`src/rtl/mem_arbiter.sv`:
```
// Round-robin req/ack arbiter sharing one fixed-latency memory
// between the CPU datapath port and the debug/loader port.
module mem_arbiter #(
  parameter int MEM_LATENCY = 1
) (
  input  logic        clk,
  input  logic        reset,
  input  logic        cpu_req,
  input  logic        cpu_we,
  input  logic [31:0] cpu_addr,
  input  logic [31:0] cpu_wdata,
  output logic [31:0] cpu_rdata,
  output logic        cpu_ack,
  input  logic        dbg_req,
  input  logic        dbg_we,
  input  logic [31:0] dbg_addr,
  input  logic [31:0] dbg_wdata,
  output logic [31:0] dbg_rdata,
  output logic        dbg_ack,
  output logic        mem_en,
  output logic        mem_we,
  output logic [31:0] mem_addr,
  output logic [31:0] mem_wdata,
  input  logic [31:0] mem_rdata,
  output logic        busy,
  output logic        grant_id
);

  typedef enum logic [1:0] {
    IDLE,
    ISSUE,
    WAIT,
    DONE
  } state_t;

  state_t     state;
  logic [3:0] cnt;
  logic       last_grant;
  logic       pick_dbg;

  // Debug wins if alone, or on a tie when the CPU was granted last
  assign pick_dbg = dbg_req & (~cpu_req | ~last_grant);

  // Arbitration FSM; mem_* outputs double as the latched request
  always_ff @(posedge clk or posedge reset) begin
    if (reset) begin
      state      <= IDLE;
      cnt        <= 4'd0;
      last_grant <= 1'b1;
      grant_id   <= 1'b0;
      busy       <= 1'b0;
      mem_en     <= 1'b0;
      mem_we     <= 1'b0;
      mem_addr   <= 32'd0;
      mem_wdata  <= 32'd0;
      cpu_rdata  <= 32'd0;
      dbg_rdata  <= 32'd0;
      cpu_ack    <= 1'b0;
      dbg_ack    <= 1'b0;
    end else begin
      mem_en  <= 1'b0;
      cpu_ack <= 1'b0;
      dbg_ack <= 1'b0;
      unique case (state)
        IDLE: begin
          if (cpu_req | dbg_req) begin
            grant_id   <= pick_dbg;
            last_grant <= pick_dbg;
            mem_we     <= pick_dbg ? dbg_we : cpu_we;
            mem_addr   <= pick_dbg ? dbg_addr : cpu_addr;
            mem_wdata  <= pick_dbg ? dbg_wdata : cpu_wdata;
            mem_en     <= 1'b1;
            busy       <= 1'b1;
            state      <= ISSUE;
          end
        end
        ISSUE: begin
          cnt   <= 4'(MEM_LATENCY);
          state <= WAIT;
        end
        WAIT: begin
          if (cnt != 4'd0) begin
            cnt <= cnt - 4'd1;
          end
          if (cnt == 4'd1) begin
            if (!mem_we) begin
              if (grant_id) begin
                dbg_rdata <= mem_rdata;
              end else begin
                cpu_rdata <= mem_rdata;
              end
            end
            if (grant_id) begin
              dbg_ack <= 1'b1;
            end else begin
              cpu_ack <= 1'b1;
            end
            state <= DONE;
          end
        end
        DONE: begin
          busy  <= 1'b0;
          state <= IDLE;
        end
      endcase
    end
  end

endmodule

```
`config.mk`:
```
export PLATFORM = asap7
export DESIGN_NAME = mem_arbiter
export DESIGN_NICKNAME = d
export VERILOG_FILES = /design/src/rtl/mem_arbiter.sv
export SDC_FILE = /design/constraint.sdc
export NUM_CORES = 1
export LEC_CHECK = 0
export BUFFER_PORTS_ARGS = -buffer_cell BUFx2_ASAP7_75t_R
export CORE_MARGIN = 2
export CORE_UTILIZATION = 51
export CORNER = TC
export CTS_CLUSTER_SIZE = 40
export DETAILED_ROUTE_END_ITERATION = 10
export PLACE_DENSITY_LB_ADDON = 0.2
export SLEW_MARGIN = 25
export SYNTH_ARGS = -nofsm -noshare
export SYNTH_HDL_FRONTEND = slang
export SYNTH_SLANG_ARGS = --single-unit
```
`constraint.sdc`:
```
# times in ps, capacitances in fF
create_clock -name clk -period 890 [get_ports clk]
set_clock_uncertainty 10 [all_clocks]
set_input_delay 178 -clock clk [delete_from_list [all_inputs] [get_ports clk]]
set_output_delay 178 -clock clk [all_outputs]
set_load 1 [all_outputs]
```
==> results of run 1 <==
==> synthesized netlist by cell type <==
library cell,number
INVx1,174
DFFASRHQNx1,141
AND2x2,70
AO21x1,70
OA22x2,65
BUFx2,48
AND4x1,34
AOI21x1,34
OA21x2,33
OR4x1,32
BUFx3,5
NAND2x1,4
AND3x1,3
BUFx12f,3
AO32x1,2
AOI211x1,2
INVx2,2
OR3x1,2
AND5x2,1
AO22x1,1
BUFx6f,1
MAJx2,1
OAI21x1,1
OR2x2,1
OR5x1,1
TIEHIx1,1
XOR2x2,1
==> power by group <==
group | total, mW | leakage, nW | internal, mW | switching [mW]
sequential | 0.375 | 25.6 | 0.331 | 0.0440
combinational | 0.472 | 61.1 | 0.240 | 0.232
clock | 0.179 | 7.22 | 0.104 | 0.0747
==> cells by family after synthesis <==
group,after synthesis,synth area share
buffers and inverters,233,0.121
flip-flops,141,0.513
AND/OR/NAND/NOR,148,0.136
adder cells (fa/ha/maj),1,0.00126
AO/OA/AOI/OAI,208,0.228
other,1,0.000419
XOR/XNOR,1,0.00154
==> flip-flops by register name, indices dropped and copies added, names as in the netlist <==
| name | cells |
|---|---|
| mem_addr | 32 |
| cpu_rdata | 32 |
| dbg_rdata | 32 |
| last_grant | 1 |
| busy | 1 |
| state | 2 |
| grant_id | 1 |
| mem_wdata | 32 |
| mem_we | 1 |
| cnt | 4 |
| dbg_ack | 1 |
| cpu_ack | 1 |
| mem_en | 1 |
==> cell type report <==
class | count | share of cell area
sequential | 141 | 0.388
multi-input combinational | 358 | 0.277
timing repair buffer | 315 | 0.175
inverter | 176 | 0.0565
tie | 141 | 0.0447
clock buffer | 23 | 0.0317
tap | 104 | 0.0220
clock inverter | 7 | 0.00476
==> stage by stage <==
stage          setup slack (ps)  utilization
6_report                    405        0.691
5_1_grt                     389        0.691
4_1_cts                     405        0.685
3_5_place_dp                366        0.660
3_3_place_gp                365        0.658
2_1_floorplan               166            -
==> cell usage in the layout (no fill, tap or decap), drive strengths merged <==
cell type  instances
AO21              70
TIEHI            141
OA22              65
DFFASRHQN        141
AO22               1
OR3                2
INV              183
OR4               32
AOI21             34
AND4              34
AND3               3
NAND2              4
OAI21              1
AND5               1
OA21              33
AOI211             2
MAJ                1
OR2                1
OR5                1
AO32               2
AND2              70
BUF              338
XOR2               1
==> how the worst max path moves through the flow <==
| stage | start | end | slack [ps] | cells past startpoint |
|---|---|---|---|---|
| floorplan | reset | last_grant | 166 | 1 |
| global placement | cpu_req | mem_wdata[7] | 365 | 6 |
| detailed placement | cpu_req | mem_wdata[11] | 366 | 6 |
| CTS | mem_we | mem_we | 405 | 4 |
| global route | mem_we | mem_we | 389 | 4 |
| finish | mem_we | mem_we | 405 | 4 |
==> worst max-delay path, stage by stage (launching register included) <==
cell	delay [ps]
DFFASRHQNx1	55
BUFx3	47
INVx1	19
BUFx3	52
BUFx2	35
==> metal layers <==
| layer | vias to the layer above | track usage |
|---|---|---|
| M4 | 194 | 0.0806 |
| M3 | 715 | 0.170 |
| M6 | 0 | 0 |
| M2 | 4284 | 0.195 |
| M7 | - | 0 |
| M5 | 2 | 0.0536 |
| M1 | 3091 | - |
==> flow_metrics.tcl, run 1 <==
set metrics [dict create \
    ys_seq_elements 141 \
    total_power_mw 1.03 \
    critPathMaxFanout 35 \
    clk_latency_ps 82 \
    ios 300 \
    ys_top_cells_by_area "DFFASRHQNx1, OA22x2, INVx1, AND2x2, AO21x1" \
    hold_end "cpu_rdata[15]" \
    syn_to_final_growth_pct 32.2 \
    ant_nets 0 \
    htree_levels 4 \
    hpwlAfterDp_um 2090 \
    nets 1316 \
    yosysSeqAreaShare 0.513 \
    fmax_ghz 2.06 \
    cts_root_buffer "BUFx4" \
    cts_tree "done" \
    grt_pass1_vias 7661 \
    cts_setup_buffers 0 \
    finalHoldViolCount 0 \
    status "finished, final reports clean" \
    rsz0062_at_grt "false" \
    setup_tns_ps 0 \
    path_clk_slew_ps 16 \
    drc_errors 0 \
    holdCritStartpoint "cpu_rdata[15]" \
    port_buffers 299 \
    vias 8286 \
    final_area_um2 138 \
    netlist.top_cell.by_area "DFFASRHQNx1" \
    r2r_end "mem_wdata[11]" \
    powerDensity_mw_per_mm2 7440 \
    m2_length_um 889 \
    placedCellCount 1230 \
    cts_resized 0 \
    rr_worst_depth 6 \
    clock_path_buffers 2 \
    power_leakage_nw 93.9 \
    dpl_cell_area_um2 132 \
    grt_usage 0.0994 \
    synth_area_per_cell_um2 0.142 \
    first_iter_violations 239 \
    crit_required_ps 702 \
    antenna-diode-count 0 \
    crit_type "reg2out" \
    wl_m3_um 1180 \
    yosysWarnings 1 \
    rows 52 \
    grt_pass1_wl_um 4290 \
    numCtsBuffers 17 \
    core_area_um2 199 \
    syn_inst 733 \
    r2r_start "state[0]" \
    drv_slew 0 \
    final.min_clock_period_ps 485 \
    wl_um 2820 \
    dr.pass1.iters 4 \
    drive_gt1_frac 0.450 \
    wire_per_inst_um 2.23 \
    clkSinkCount 141 \
    die_x_um 18.3 \
    worst_setup_path_end_kind "primary output" \
    yosysTopAreaCellShare 0.513 \
    finalHoldWorstSlack_ps 47.0 \
    via_per_inst 6.55 \
    multiInputGateArea_um2 38.2 \
    arrival_ps 297 \
    cp-start-kind "register" \
    fillCellCount 1109 \
    r2r_slack_ps 429 \
    slew_headroom 0.225 \
    tightest_slew_ps 248 \
    start_util 0.523 \
    seqCellArea_um2 53.5 \
    grt_max_degree 84 \
    holdCritPathClass "reg2reg" \
    setup_violations 0 \
    die_y_um 18.3 \
    synth.distinct_cells 27 \
    worstHoldPathCells 1 \
    ir_drop_v 0.00283 \
    syn_area_um2 104 \
    fin_cells 1265 \
    grt-ovfl-total 0 \
    min_period_over_period 0.545 \
    drv_cap 0 \
    dr_wl_m4_um 511 \
    die-area_um2 335 \
    routabilityCongestion 0.569 \
    hold_buffers 0 \
]
Note: power is estimated with default switching activity, not from simulation.
==> inputs of run 2 (changes only) <==
- clock period: 890 -> 510 ps (I/O delays scaled with it)
==> run 2 against run 1 <==
Power increased by 73%. Core utilization is 0.15 points lower. First-iteration DRC count shrank 5.9%. Via count down 1.0%. Global-route usage hardly changed. Largest power group unchanged. Routed wire length fell by 0.39%. Critical endpoint unchanged. Flip-flop and latch count is the same. Worst setup slack lost 300 ps. Final cell count is essentially flat. Design area down 0.21%. Register-to-register slack lost 270 ps.
==> flow_metrics.tcl, run 2 (synthesized netlist as in run 1, its figures left out) <==
set metrics [dict create \
    status "finished, final reports clean" \
    rsz0062_at_grt "false" \
    crit_required_ps 398 \
    die_x_um 18.3 \
    grt_max_degree 75 \
    antenna-diode-count 0 \
    die_y_um 18.3 \
    rows 52 \
    fmax_ghz 2.48 \
    critical-path-max-stage-delay_ps 95 \
    drv_cap 0 \
    hold_buffers 0 \
    drv_slew 0 \
    cts_resized 0 \
    dpl_cell_area_um2 132 \
    min_period_over_period 0.789 \
    cts_setup_buffers 0 \
    final_common_cell "BUFx2" \
    layout_common_cells "BUFx2, INVx1, DFFASRHQNx1, TIEHIx1, AND2x2" \
    tightest_slew_ps 206 \
    wl_um 2810 \
    wire_per_inst_um 2.22 \
    seqCellArea_um2 53.5 \
    power_leakage_nw 92.8 \
    ios 300 \
    ant_nets 0 \
    total_power_mw 1.78 \
    numCtsBuffers 17 \
    dr.pass1.iters 4 \
    clock_path_buffers 2 \
    syn_to_final_growth_pct 31.9 \
    setup_violations 0 \
    start_util 0.523 \
    cts_root_buffer "BUFx4" \
    top_usage_layer "M2" \
    setup_tns_ps 0 \
    port_buffers 299 \
    via_per_inst 6.48 \
    path_clk_slew_ps 15 \
    grt_pass1_vias 7740 \
    crit_type "reg2out" \
    grt_usage 0.0998 \
    hpwlAfterDp_um 2150 \
    dp_slack_ps 172 \
    cts_tree "done" \
    cp-start-kind "register" \
    critPathSlowestCell "DFFASRHQNx1" \
    use_m4 0.0806 \
    htree_levels 4 \
    ir_drop_v 0.00452 \
    grt.m3_usage 0.167 \
    slew_headroom 0.357 \
    clk_latency_ps 82 \
    finalHoldViolCount 0 \
    drc_errors 0 \
    final.min_clock_period_ps 403 \
    drive_gt1_frac 0.450 \
    vias 8202 \
    fillCellCount 1110 \
    clkSinkCount 141 \
    routabilityCongestion 0.572 \
    worst_setup_path_end_kind "primary output" \
    grt-ovfl-total 0 \
    cp_cell_sequence "INVx1 > BUFx2" \
    arrival_ps 291 \
    fin_ws_ps 107 \
    m2_usage 0.199 \
    holdCritPathClass "in2async" \
    final_area_um2 138 \
    grt_pass1_wl_um 4300 \
    first_iter_violations 225 \
    critPathMaxFanout 14 \
    powerDensity_mw_per_mm2 12900 \
    nets 1316 \
    fin_util 0.690 \
    die-area_um2 335 \
    multiInputGateArea_um2 38.2 \
    core_area_um2 199 \
]
-- run 2: final timing paths --
check	from	end	slack (ps)	cells after the start
max	mem_we	mem_we	107	2
min	reset	mem_addr[31]	12	2
max reg2reg	state[0]	mem_wdata[10]	156	5
min reg2reg	cpu_rdata[10]	cpu_rdata[10]	47	1
max in group asynchronous	reset	mem_addr[30]	321	5
min in group clk	cpu_req	last_grant	47	3
-- run 2: cell type report --
type                       count  area share
clock inverter                 8     0.00487
inverter                     176      0.0566
multi-input combinational    358       0.278
timing repair buffer         315       0.174
clock buffer                  23      0.0313
sequential                   141       0.389
tie                          141      0.0448
tap                          104      0.0220
-- run 2: routing by layer --
metal / vias up / wire [µm]
M6: 0 / 0
M5: 2 / 249
M1: 3092 / -
M3: 704 / 1140
M4: 190 / 519
M7: - / 0
M2: 4214 / 900
-- run 2: report_power, final --
group	switching, mW	internal [mW]	total, mW
Sequential	0.0797	0.577	0.657
Clock	0.130	0.179	0.309
Combinational	0.399	0.413	0.812
Total	0.609	1.17	1.78
-- run 2: through the flow --
stage,hold slack (ps),instances
6_report,12.2,1266
5_1_grt,6.83,1266
4_1_cts,43.9,1264
3_5_place_dp,48.4,1233
3_3_place_gp,47.3,1233
2_1_floorplan,46.2,873
-- run 2: worst max-delay path, delay by kind of cell, from the launching register on --
kind,cells,cell delay (ps)
buffers and inverters,2,109
flip-flops,1,95
==> inputs of run 3 (changes only) <==
- clock period: 510 -> 420 ps (I/O delays scaled with it)
==> run 3 against run 2 <==
Combinational power is 21% higher. Largest power group unchanged. Largest cell class unchanged. Clock power is 17% higher. Final cell count stayed put. Core utilization is 0.38 points lower.
==> flow_metrics.tcl, run 3 (synthesized netlist as in run 1, its figures left out) <==
set metrics [dict create \
    dr.pass1.iters 4 \
    crit_type "reg2out" \
    die_x_um 18.3 \
    critPathMaxFanout 14 \
    holdCritPathClass "in2async" \
    final_area_um2 137 \
    p_sw_mw 0.754 \
    grt_pass1_vias 7761 \
    clock_path_buffers 2 \
    port_buffers 299 \
    wire_per_inst_um 2.23 \
    powerDensity_mw_per_mm2 15700 \
    ir_drop_v 0.00565 \
    tightest_slew_ps 207 \
    pwr-share-clk 0.169 \
    die_y_um 18.3 \
    cts_resized 0 \
    power_leakage_nw 91.6 \
    switching_share 0.351 \
    worst_setup_path_end_kind "primary output" \
    clk_latency_ps 84 \
    rsz0062_at_grt "false" \
    slew_headroom 0.352 \
    die-area_um2 335 \
    wl_um 2820 \
    nets 1316 \
    drv_cap 0 \
    via_per_inst 6.66 \
    hold_buffers 0 \
    grt_usage 0.100 \
    hpwlAfterDp_um 2160 \
    cp-startpoint "mem_we" \
    rows 52 \
    cts_tree "done" \
    multiInputGateArea_um2 38.2 \
    drive_gt1_frac 0.450 \
    seq_power_share 0.372 \
    min_period_over_period 0.917 \
    dpl_cell_area_um2 132 \
    r2r_start "state[0]" \
    p_comb_frac 0.459 \
    numCtsBuffers 17 \
    fmax_ghz 2.60 \
    start_util 0.523 \
    ios 300 \
    path_clk_slew_ps 16 \
    htree_levels 4 \
    finalHoldWorstSlack_ps 14.2 \
    drc_errors 0 \
    status "finished, final reports clean" \
    first_iter_violations 154 \
    ant_nets 0 \
    cts_root_buffer "BUFx4" \
    finalHoldViolCount 0 \
    crit_required_ps 326 \
    clkSinkCount 141 \
    fillCellCount 1136 \
    routabilityCongestion 0.577 \
    setup_violations 0 \
    cts_setup_buffers 0 \
    setup_tns_ps 0 \
    arrival_ps 291 \
    seqCellArea_um2 53.5 \
    grt-ovfl-total 0 \
    layout_common_cells "BUFx2, INVx1, DFFASRHQNx1, TIEHIx1, AND2x2" \
    final_common_cell "BUFx2" \
    cp-start-kind "register" \
    grt_pass1_wl_um 4300 \
    vias 8428 \
    intPower_mw 1.39 \
    antenna-diode-count 0 \
    final.min_clock_period_ps 385 \
    syn_to_final_growth_pct 31.2 \
    grt_max_degree 68 \
    drv_slew 0 \
    core_area_um2 199 \
]
## run 3: power groups by stage
stage	logic, mW	registers (mW)	clock network (mW)
2_1_floorplan	0.701	0.788	0
3_3_place_gp	0.985	0.806	0
3_5_place_dp	0.992	0.810	0
4_1_cts	0.995	0.800	0.365
5_1_grt	1.05	0.810	0.378
6_report	0.986	0.799	0.363
## run 3: layout make-up
cell class | count | area share
inverter | 176 | 0.0569
multi-input combinational | 358 | 0.279
clock buffer | 19 | 0.0266
tie | 141 | 0.0451
clock inverter | 12 | 0.00799
sequential | 141 | 0.391
timing repair buffer | 315 | 0.171
tap | 104 | 0.0222
## run 3: worst max-delay path: stages (launching register included)
cell and delay, ps:
DFFASRHQNx1 98, INVx1 71, BUFx2 38
## run 3: per-stage QoR
stage | worst slack [ps] | power, mW | utilization | cells
floorplan | 56.8 | 1.49 | - | 873
global placement | 87.6 | 1.79 | 0.662 | 1235
detailed placement | 84.9 | 1.80 | 0.662 | 1235
CTS | 34.6 | 2.16 | 0.686 | 1266
global route | 21.8 | 2.23 | 0.686 | 1266
finish | 34.8 | 2.15 | 0.686 | 1266
## run 3: worst paths after layout
path / to / slack, ps / cells past startpoint
min in group clk: last_grant / 26 / 3
worst min-delay path: mem_wdata[31] / 14 / 2
max in group asynchronous: mem_wdata[5] / 255 / 3
worst max register to register: mem_addr[31] / 63 / 5
worst min register to register: cpu_rdata[8] / 47 / 1
worst max-delay path: mem_we / 35 / 2
## run 3: metal layers
| layer | global-route usage | up-vias | routed length [µm] |
|---|---|---|---|
| M7 | 0 | - | 0 |
| M4 | 0.0840 | 189 | 522 |
| M6 | 0 | 0 | 0 |
| M1 | - | 3092 | - |
| M3 | 0.168 | 749 | 1160 |
| M2 | 0.200 | 4398 | 912 |
| M5 | 0.0516 | 0 | 224 |
